**src/rtl/dmem_arbiter.sv**
```systemverilog
// dmem_arbiter: shares a single-port data memory between the CPU load/store path and an external host/DMA port.
//   clk, rst_n                    clock, asynchronous active-low reset
//   cpu_load_req/cpu_stor_req     CPU requests (held until cpu_done), cpu_addr/cpu_wdata
//   cpu_rdata/cpu_done/cpu_stall  CPU load data, completion pulse, pipeline freeze
//   ext_req/ext_we/ext_addr/ext_wdata, ext_rdata/ext_ack   external port request and completion
//   mem_en/mem_we/mem_addr/mem_wdata, mem_rdata/mem_rdy     memory strobe side and answer
//   err_timeout/err_both          sticky error flags
module dmem_arbiter #(
  parameter int AW = 8,
  parameter int DW = 8,
  parameter int TIMEOUT = 15
) (
  input  logic          clk,
  input  logic          rst_n,
  input  logic          cpu_load_req,
  input  logic          cpu_stor_req,
  input  logic [AW-1:0] cpu_addr,
  input  logic [DW-1:0] cpu_wdata,
  output logic [DW-1:0] cpu_rdata,
  output logic          cpu_done,
  output logic          cpu_stall,
  input  logic          ext_req,
  input  logic          ext_we,
  input  logic [AW-1:0] ext_addr,
  input  logic [DW-1:0] ext_wdata,
  output logic [DW-1:0] ext_rdata,
  output logic          ext_ack,
  output logic          mem_en,
  output logic          mem_we,
  output logic [AW-1:0] mem_addr,
  output logic [DW-1:0] mem_wdata,
  input  logic [DW-1:0] mem_rdata,
  input  logic          mem_rdy,
  output logic          err_timeout,
  output logic          err_both
);
  typedef enum logic [1:0] {IDLE, ACC, WAIT, DONE} state_t;
  localparam logic [7:0] CNT_MAX = 8'(TIMEOUT);
  state_t state;
  logic owner_ext;
  logic last_cpu;
  logic [7:0] cnt;
  logic cpu_pend;
  logic grant_cpu;
  logic [DW-1:0] result;
  assign cpu_pend = cpu_load_req | cpu_stor_req;
  // on a tie the requester that did not win the previous grant goes first
  assign grant_cpu = cpu_pend & (~ext_req | ~last_cpu);
  // a timed-out access returns zero instead of whatever is on the bus
  assign result = mem_rdy ? mem_rdata : '0;
  assign cpu_stall = cpu_pend & ~(state == DONE & ~owner_ext);
  always_ff @(posedge clk or negedge rst_n) begin
    if (!rst_n) begin
      state       <= IDLE;
      owner_ext   <= 1'b0;
      last_cpu    <= 1'b0;
      cnt         <= '0;
      mem_en      <= 1'b0;
      mem_we      <= 1'b0;
      mem_addr    <= '0;
      mem_wdata   <= '0;
      cpu_done    <= 1'b0;
      ext_ack     <= 1'b0;
      cpu_rdata   <= '0;
      ext_rdata   <= '0;
      err_timeout <= 1'b0;
      err_both    <= 1'b0;
    end else begin
      case (state)
        IDLE: if (cpu_pend | ext_req) begin
          state     <= ACC;
          owner_ext <= ~grant_cpu;
          last_cpu  <= grant_cpu;
          mem_en    <= 1'b1;
          // a conflicting load+store from the CPU is carried out as a store
          mem_we    <= grant_cpu ? cpu_stor_req : ext_we;
          mem_addr  <= grant_cpu ? cpu_addr : ext_addr;
          mem_wdata <= grant_cpu ? cpu_wdata : ext_wdata;
          if (grant_cpu & cpu_load_req & cpu_stor_req) err_both <= 1'b1;
        end
        ACC: begin
          mem_en <= 1'b0;
          mem_we <= 1'b0;
          cnt    <= '0;
          state  <= WAIT;
        end
        WAIT: if (mem_rdy || cnt == CNT_MAX) begin
          state     <= DONE;
          cpu_done  <= ~owner_ext;
          ext_ack   <= owner_ext;
          cpu_rdata <= owner_ext ? '0 : result;
          ext_rdata <= owner_ext ? result : '0;
          if (!mem_rdy) err_timeout <= 1'b1;
        end else begin
          cnt <= cnt + 8'd1;
        end
        DONE: begin
          cpu_done  <= 1'b0;
          ext_ack   <= 1'b0;
          cpu_rdata <= '0;
          ext_rdata <= '0;
          state     <= IDLE;
        end
        default: state <= IDLE;
      endcase
    end
  end
endmodule

```
**config.mk**
```make
export PLATFORM = ihp-sg13g2
export DESIGN_NAME = dmem_arbiter
export DESIGN_NICKNAME = d
export VERILOG_FILES = /design/src/rtl/dmem_arbiter.sv
export SDC_FILE = /design/constraint.sdc
export NUM_CORES = 1
export LEC_CHECK = 0
export BUFFER_PORTS_ARGS = -buffer_cell sg13g2_buf_1
export CAP_MARGIN = 20
export CORE_ASPECT_RATIO = 1.1
export CORE_MARGIN = 20
export CORE_UTILIZATION = 55
export CTS_CLUSTER_SIZE = 6
export DETAILED_ROUTE_END_ITERATION = 10
export GPL_ROUTABILITY_DRIVEN = 1
export PLACE_DENSITY = 0.89
export SLEW_MARGIN = 0
export SYNTH_ARGS = -nofsm -noshare
export SYNTH_HDL_FRONTEND = slang
export SYNTH_SLANG_ARGS = --single-unit
```
**constraint.sdc**
```tcl
create_clock -name clk -period 2.4 [get_ports clk]
set_input_delay 0.48 -clock clk [delete_from_list [all_inputs] [get_ports clk]]
set_output_delay 0.48 -clock clk [all_outputs]
set_load 0.01 [all_outputs]
```
# Word-level counts from Yosys, hierarchy flattened
# Index checks and enable logic that the tools add are counted.
[classes]
addsub = 1
mul = 0
n_div = 0
n_lt_le_gt_ge = 0
eq_ne = 7
n_shift = 0
n_mux = 23
bitwise_logic = 14
reduce_logical = 12
[op_table]
columns = ["cell", "count"]
rows = [
  ["$mux 8", 8],
  ["$pmux 8 s2", 3],
  ["$reduce_and 2->1", 5],
  ["$add 8x1->8 const B", 1],
  ["$eq 8x4->1 const B", 1],
  ["$pmux 1 s2", 4],
  ["$pmux 2 s4", 1],
  ["$ne 2x2->1 const B", 3],
  ["$not 1->1", 6],
  ["$reduce_and 3->1", 2],
  ["$reduce_bool 2->1", 3],
  ["$and 1x1->1", 5],
  ["$mux 1", 5],
  ["$eq 2x2->1 const B", 2],
  ["$mux 2", 2],
  ["$or 1x1->1", 3],
  ["$eq 2x1->1 const B", 1],
  ["$logic_not 2->1", 1],
  ["$logic_or 1x1->1", 1],
]
[totals]
register_bits = 50
latchBits = 0
ramBits = 0
rom_bits = 0
in_bits = 47
output_inout_bits = 39
mem_count = 0

# Depth between registers and ports, before layout
# Gate-level depths: netlist of run 1.
[depth]
word_depth = 6
mapped_depth = 7

# Worst setup path before layout of run 1
# No wires, ideal clock.
[synth_path]
path_kind = "input -> register"
from = "input port cpu_load_req"
to = "register mem_addr[5]"
t_arrival_ns = 1.098
slack_ns = 1.182
stages = 6
n_path_buf = 2
cell_sequence = "nor2_1 > or2_1 > buf_1 > buf_1 > nand3_1 > nand3_1"
[synth_between]
elab_chain_cells = 3
[synth_rtl]
columns = ["element", "line_no", "source"]
rows = [
  ["start: declaration", "15", "input logic cpu_load_req,"],
  ["$or 1x1->1 (*)", "46", "assign cpu_pend = cpu_load_req | cpu_stor_req;"],
  ["$and 1x1->1 or $or 1x1->1 (tied branches)", "48, 70", ""],
  ["$mux 8 or $reduce_and 2->1 (tied branches)", "-", ""],
  ["end signal: assignment", "77", "mem_addr <= grant_cpu ? cpu_addr : ext_addr;"],
  ["end: declaration", "30", "output logic [AW-1:0] mem_addr,"],
]
# Every way passes the cells marked *; elsewhere a longest branch is shown, timed or not.
# A chain may end at the register's enable or synchronous reset.

# Worst setup path after layout of run 1
[layout_path]
from = "register state[1]"
to = "output port cpu_stall"
[layout_between]
elab_chain_cells = 4
[layout_rtl]
columns = ["element", "line_no", "source"]
rows = [
  ["start: declaration", "39", "state_t state;"],
  ["start signal: assignment", "54", "state <= IDLE;"],
  ["start signal: assignment", "71", "state <= ACC;"],
  ["start signal: assignment", "85", "state <= WAIT;"],
  ["$eq 2x2->1", "51", "assign cpu_stall = cpu_pend & ~(state == DONE & ~owner_ext);"],
  ["$and 1x1->1", "51", ""],
  ["$not 1->1", "51", ""],
  ["$and 1x1->1", "51", ""],
  ["end: declaration", "21", "output logic cpu_stall,"],
]
# No other way between the ends.

==> results.cfg, run 1 <==
[outcome]
status = finished, final reports clean

[clocking]
tritoncts = done
ctsResizeCount = 0
cts_made_buffers = 9
clk_latency_ns = 0.22
clock_path_buffers = 2
hold_buffers = 0
clk_pin_slew_ns = 0.05
cts-root-buf = buf_4
postCtsSetupBuffers = 0
clock_sinks = 50
htreeDepth = 3

[final_layout]
area_growth_pct = 18.5
fin_nets = 403
insertedDiodeCount = 0
drive_gt1_frac = 0.0444

[detailed_routing]
drc_errors = 0
wl_um = 8470
wl_metal3_um = 3910
wl_metal4_um = 200
drt_first_pass_iters = 4
wl_per_cell_um = 23.5
vias = 2033
detail_route.iter0.violations = 108
wl_metal2_um = 4360
via_per_inst = 5.65
drtAntennaViolNets = 0

[worst_setup_path]
crit_slowest_cell = dfrbpq_1
crit_chain = inv_1, nor2_1, a21oi_1, buf_1
critPathMaxStageDelay_ns = 0.29
required_ns = 1.92
worstPathArrival_ns = 0.97
crit_type = register to primary output
setup.worst_path.start_class = register
crit_path_max_fanout = 8
end_kind = primary output

[yosys]
synth-xor-area-share = 0.00342
synth_common_cells = nand2_1, dfrbpq_1, nand3_1
synth_top_cell_area_share = 0.577
synth_compound_area_frac = 0.0850
avgSynthCellArea_um2 = 16.8
netlist_area_um2 = 4250
syn_inst = 253
synth_most_common_cell = nand2_1
synthSimpleGateAreaFrac = 0.266
ys_ff_latch = 50
synth_comb_area_leader = simple AND/OR/NAND/NOR gates
synth_cell_types = 29
yosysWarnings = 1
synth_mux_area_frac = 0.00940
syn_nets = 300
synthTopCellsByArea = dfrbpq_1, nand2_1, nand3_1
yosysSeqAreaShare = 0.577
synth_flop_cell = dfrbpq_1
synth_top_area_cell = dfrbpq_1

[floorplan]
dieHeight_um = 132
fp.dieW_um = 124
well_tap_count = 0
core_um2 = 7260
rows = 23
initial_core_util = 0.585
dieArea_um2 = 16400
io_pins = 86

[pwr]
ir_drop_mv = 11.4
power_density_nw_per_um2 = 535
leakagePower_nw = 162

[global_route]
grt_util_all_layers = 0.0729
use_metal4 = 0
grt-busiest-layer = Metal2
grt_overflow = 0
metal3_usage = 0.115
use_metal2 = 0.186
antenna_found_initial = 0
grt_pass1_wl_um = 13300
grt_pass1_vias = 2086
grt_max_degree = 9

[placed_design]
hpwl_um = 6930
place_congestion = 0.566
io_buffers = 85

[sta]
clock.fmax_mhz = 687
timing.final.crit_share = 0.606
drv_fanout = 0
rsz0062_at_grt = false
timing.hold.ws_ns = 0.288
skew_ns = 0.00570
setup_tns_ns = 0
final-setup-viol-count = 0
tightest_slew_ns = 0.419
slew_headroom = 0.833
min_period_ns = 1.45
hold_viol = 0
report.final.slew_viol_count = 0

[min_path]
holdCritPathClass = register to register

[job]
maxCapViolCount = 0
==> layout by cell type, fill, tap and decap left out, types with 4 or more instances in the layout <==
master,count
buf_4,9
nand2b_1,4
nor2b_1,5
nor3_1,5
inv_1,29
o21ai_1,21
a21oi_1,6
nand2_1,54
nor2_1,10
nand3_1,32
a21o_1,4
buf_1,103
dfrbpq_1,50
and2_1,5
nand4_1,5
==> final timing paths <==
check	from	end	slack (ns)	depth (start not counted)
worst max-delay path	state[1]$_DFFE_PN0P_	cpu_stall	0.95	4
worst max register to register	state[0]$_DFFE_PN0P_	ext_ack$_DFFE_PN0P_	1.02	6
worst min register to register	err_both$_DFFE_PN0P_	err_both$_DFFE_PN0P_	0.29	1
min in group asynchronous	rst_n	mem_wdata[7]$_DFFE_PN0P_	0.49	1
worst min-delay path	err_both$_DFFE_PN0P_	err_both$_DFFE_PN0P_	0.29	1
max in group asynchronous	rst_n	cnt[1]$_DFFE_PN0P_	1.37	3
==> state kept, by name, summed over array words and instances, names as in the netlist, 2 cells and up <==
signal,cells
cnt,8
cpu_rdata,8
ext_rdata,8
mem_addr,8
mem_wdata,8
state,2
==> through the flow <==
stage,worst slack (ns),area [µm²],utilization,instances,power [mW]
floorplan,1.18,4250,-,253,2.14
global placement,0.936,4870,0.670,345,2.37
detailed placement,0.875,4870,0.670,345,2.40
CTS,0.921,5030,0.693,360,2.72
global route,0.821,5030,0.693,360,2.85
finish,0.945,5030,0.693,360,2.69
==> logic make-up after synthesis <==
logic type / after synthesis
simple gates: 130
flops: 50
compound gates: 36
buf+inv: 34
mux: 2
xor+xnor: 1
==> worst max-delay path, delay by kind of cell (launching register included) <==
family          cells  cell delay (ns)
flops               1             0.29
buf+inv             2             0.26
simple gates        1             0.11
compound gates      1             0.09
==> power breakdown <==
part	switching, mW	internal [mW]
Sequential	0.120	1.54
Clock	0.176	0.146
Combinational	0.422	0.287
==> layer usage <==
| metal | up-vias | share of wire |
|---|---|---|
| Metal1 | 1098 | - |
| Metal2 | 892 | 0.51 |
| Metal3 | 43 | 0.46 |
| Metal4 | 0 | 0.024 |
| Metal5 | - | 0 |
==> area by class of cell <==
cell class	count	area [µm²]
multi-input cells	169	1550
clock buffers	9	131
flip-flops and latches	50	2450
inverters	23	125
fillers	356	2230
clock inverters	6	32.7
repair buffers	103	748
(Power assumes the default switching activity.)
==> run 2: changes to the inputs <==
- CORE_UTILIZATION: 55 -> 51
- PLACE_DENSITY: 0.89 -> 0.83
- clock period: 2.4 -> 1.4 ns (I/O delays scaled with it)
==> run 2 against run 1 <==
  * Global-route usage is 0.20 points higher
  * Total power increased by 74%
  * Combinational power is 78% higher
  * Wire length is 6.8% higher
  * First-iteration DRC count down 9.3%
  * Core utilization decreased by 4.3 points
  * Critical path depth unchanged
  * Via count increased by 3.2%
  * Clock power up 77%
  * Non-clock buffer count rose by 8
  * Critical path type unchanged
  * Largest cell class unchanged
  * Highest routed layer unchanged
==> results.cfg, run 2 (synthesized netlist as in run 1, its figures left out) <==
[outcome]
status = finished, final reports clean

[sta]
setup_tns_ns = 0
timing.hold.ws_ns = 0.215
rsz0062_at_grt = false
tightest_slew_ns = 0.253
slew_headroom = 0.899
skew_ns = 0.00460
drv_fanout = 0
clock.fmax_mhz = 805
report.final.slew_viol_count = 0
hold_viol = 0
final-setup-viol-count = 0
min_period_ns = 1.24
timing.final.crit_share = 0.887

[pwr]
leakagePower_nw = 197
power_density_nw_per_um2 = 917
ir_drop_mv = 8.83

[worst_setup_path]
crit_path_max_fanout = 8
crit_type = register to primary output
required_ns = 1.12
critPathMaxStageDelay_ns = 0.28
path_buf_inv = 2
crit_chain = inv_1, nor2_1, a21oi_1, buf_1
rrSetupSlack_ns = 0.21
setup.worst_path.start_class = register
crit_slowest_cell = dfrbpq_1
cpLargestDelayFamily = flip-flops
worstPathArrival_ns = 0.96
end_kind = primary output

[final_layout]
final_area_um2 = 5100
area_growth_pct = 20.0
drive_gt1_frac = 0.0462
fin_nets = 411
insertedDiodeCount = 0
regArea_um2 = 2450
final_cell_mix = buf_1, nand2_1, dfrbpq_1
n_fill_cell = 393
multi_input_area_um2 = 1550
final_common_cell = buf_1

[detailed_routing]
wl_metal4_um = 180
drc_errors = 0
wl_per_cell_um = 24.6
detail_route.iter0.violations = 98
drtAntennaViolNets = 0
drt_first_pass_iters = 4
wl_metal2_um = 4650
vias = 2099
wl_um = 9050
wl_metal3_um = 4210
via_per_inst = 5.70
routed.top_layer = Metal4

[floorplan]
initial_core_util = 0.542
dieHeight_um = 136
dieArea_um2 = 17200
well_tap_count = 0
fp.dieW_um = 127
core_um2 = 7840
rows = 24
io_pins = 86

[placed_design]
hpwl_um = 7310
place_congestion = 0.577
dpl_cell_area_um2 = 4930
io_buffers = 85

[clocking]
cts-root-buf = buf_4
cts_made_buffers = 9
hold_buffers = 0
clock_path_buffers = 2
tritoncts = done
clk_pin_slew_ns = 0.05
clock_sinks = 50
htreeDepth = 3
clk_latency_ns = 0.23
ctsResizeCount = 0
postCtsSetupBuffers = 0

[global_route]
grt_pass1_vias = 2186
grt_util_all_layers = 0.0749
antenna_found_initial = 0
grt_pass1_wl_um = 14100
grt_overflow = 0
grt_max_degree = 9

[job]
maxCapViolCount = 0

[min_path]
holdCritPathClass = input pin to register
-- run 2: changes by cell type in the layout (fill, tap and decap cells not counted), sizes merged --
cell | before | now
buf | 112 | 120
-- run 2: through the flow --
stage,worst slack (ns),total power [mW],instances,utilization
2_1_floorplan,0.349,3.66,253,-
3_3_place_gp,0.277,4.09,353,0.629
3_5_place_dp,0.231,4.14,353,0.629
4_1_cts,0.148,4.71,368,0.650
5_1_grt,0.0543,4.93,368,0.650
6_report,0.158,4.68,368,0.650
-- run 2: layout make-up --
| cell class | count | area share |
|---|---|---|
| Sequential cell | 50 | 0.481 |
| Multi-Input combinational cell | 169 | 0.303 |
| Timing Repair Buffer | 111 | 0.159 |
| Clock buffer | 9 | 0.0256 |
| Inverter | 23 | 0.0246 |
| Clock inverter | 6 | 0.00641 |
-- run 2: layer usage --
metal,up-vias,track usage
Metal2,952,0.193
Metal4,0,0
Metal3,33,0.117
Metal1,1114,-
Metal5,-,0
-- run 2: report_power, final --
part | internal [mW] | switching, mW
sequential | 2.64 | 0.202
combinational | 0.503 | 0.761
clock | 0.250 | 0.320
-- run 2: path summary, 6_finish.rpt --
kind	from	end	cells after the start
worst max-delay path	state[1]$_DFFE_PN0P_	cpu_stall	4
worst min-delay path	mem_rdata[7]	ext_rdata[7]$_DFFE_PN0P_	3
worst max register to register	cnt[4]$_DFFE_PN0P_	cpu_rdata[0]$_DFFE_PN0P_	5
worst min register to register	err_both$_DFFE_PN0P_	err_both$_DFFE_PN0P_	1
max in group asynchronous	rst_n	cpu_rdata[3]$_DFFE_PN0P_	3
min in group asynchronous	rst_n	mem_wdata[7]$_DFFE_PN0P_	1
-- run 2: worst register-to-register path, stage delays in order (launching register included) --
cell	delay, ns
dfrbpq_1	0.22
nor4_2	0.27
nand2b_2	0.16
a21oi_2	0.17
buf_1	0.18
o21ai_1	0.09
==> run 3: changes to the inputs <==
- MAX_ROUTING_LAYER: not set -> Metal4
==> run 3 against run 2 <==
  * Sequential cell count did not move
  * Clock skew barely moved
  * Total power is essentially flat
  * Combinational power about the same
  * Die area did not move
  * Global-route usage increased by 3.0 points
  * Clock power hardly changed
  * Cell count is the same
  * Largest cell class unchanged
==> results.cfg, run 3 (synthesized netlist as in run 1, its figures left out) <==
[placed_design]
place_congestion = 0.721
io_buffers = 85
hpwl_um = 7310
dpl_worst_slack_ns = 0.231

[worst_setup_path]
setup.worst_path.start_class = register
crit_chain = inv_1, nor2_1, a21oi_1, buf_1
end_kind = primary output
worstPathArrival_ns = 0.96
required_ns = 1.12
critPathMaxStageDelay_ns = 0.27
crit_slowest_cell = dfrbpq_1
crit_type = register to primary output
crit_path_max_fanout = 8

[final_layout]
final_common_cell = buf_1
drive_gt1_frac = 0.0462
area_growth_pct = 20.0
fin_nets = 411
insertedDiodeCount = 0
final_cell_mix = buf_1, nand2_1, dfrbpq_1

[detailed_routing]
via_per_inst = 5.78
drt_first_pass_iters = 4
drtAntennaViolNets = 0
vias = 2128
wl_per_cell_um = 24.7
wl_um = 9100
drc_errors = 0
detail_route.iter0.violations = 96

[sta]
final-setup-viol-count = 0
slew_headroom = 0.898
report.final.slew_viol_count = 0
timing.final.crit_share = 0.888
tightest_slew_ns = 0.255
hold_viol = 0
setup_tns_ns = 0
finalWorstSetupSlack_ns = 0.157
min_period_ns = 1.24
clock.fmax_mhz = 804
drv_fanout = 0
rsz0062_at_grt = false
skew_ns = 0.00449

[floorplan]
core_um2 = 7840
well_tap_count = 0
rows = 24
dieArea_um2 = 17200
initial_core_util = 0.542
fp.dieW_um = 127
dieHeight_um = 136
io_pins = 86

[clocking]
clock_sinks = 50
hold_buffers = 0
htreeDepth = 3
clk_latency_ns = 0.23
clk_pin_slew_ns = 0.05
tritoncts = done
clock_path_buffers = 2
cts-root-buf = buf_4
cts_made_buffers = 9
postCtsSetupBuffers = 0
ctsResizeCount = 0

[global_route]
grt_pass1_wl_um = 14100
grt_util_all_layers = 0.105
grt_pass1_vias = 2195
antenna_found_initial = 0
grt_max_degree = 9
grt_overflow = 0

[min_path]
holdCritPathClass = input pin to register

[pwr]
ir_drop_mv = 8.87
leakagePower_nw = 197
power_density_nw_per_um2 = 918

[job]
maxCapViolCount = 0

[outcome]
status = finished, final reports clean
-- run 3: cell counts in the layout (fill, tap and decap cells not counted) --
Identical to the previous run, type by type.
-- run 3: final cells by class --
cell class	instances	area (µm²)
fill	393	2740
multi-input combinational	169	1550
inverter	23	125
sequential	50	2450
clock buffer	9	131
timing repair buffer	111	813
clock inverter	6	32.7
-- run 3: critical path: cells and delay by family (launching register included) --
kind | cells | cell delay, ns
DFF | 1 | 0.27
and+or+nand+nor | 1 | 0.10
buffers and inverters | 2 | 0.27
AOI/OAI and AO/OA | 1 | 0.08
-- run 3: per-layer routing --
layer	track usage	up-vias	wire, µm
Metal3	0.117	42	4230
Metal1	-	1114	-
Metal2	0.192	972	4670
Metal5	-	-	0
Metal4	0	0	202
-- run 3: final timing paths --
| kind | cells after the start | end | startpoint | slack, ns |
|---|---|---|---|---|
| setup / recovery | 4 | cpu_stall | state[1]$_DFFE_PN0P_ | 0.16 |
| hold / removal | 3 | mem_addr[5]$_DFFE_PN0P_ | cpu_addr[5] | 0.22 |
| setup reg to reg | 5 | cpu_rdata[0]$_DFFE_PN0P_ | cnt[4]$_DFFE_PN0P_ | 0.21 |
| hold reg to reg | 1 | err_both$_DFFE_PN0P_ | err_both$_DFFE_PN0P_ | 0.29 |
| max in group asynchronous | 3 | cpu_rdata[3]$_DFFE_PN0P_ | rst_n | 0.64 |
| min in group asynchronous | 1 | mem_wdata[5]$_DFFE_PN0P_ | rst_n | 0.34 |
-- run 3: power breakdown --
part / switching [mW] / internal, mW
combinational: 0.761 / 0.503
clock: 0.320 / 0.250
sequential: 0.201 / 2.64
total: 1.28 / 3.39
-- run 3: per-stage QoR --
stage | cell area, µm² | hold WS, ns | power (mW) | cells | utilization
2_1_floorplan | 4250 | 0.284 | 3.66 | 253 | -
3_3_place_gp | 4930 | 0.272 | 4.09 | 353 | 0.629
3_5_place_dp | 4930 | 0.274 | 4.14 | 353 | 0.629
4_1_cts | 5100 | 0.202 | 4.71 | 368 | 0.650
5_1_grt | 5100 | 0.195 | 4.93 | 368 | 0.650
6_report | 5100 | 0.217 | 4.68 | 368 | 0.650
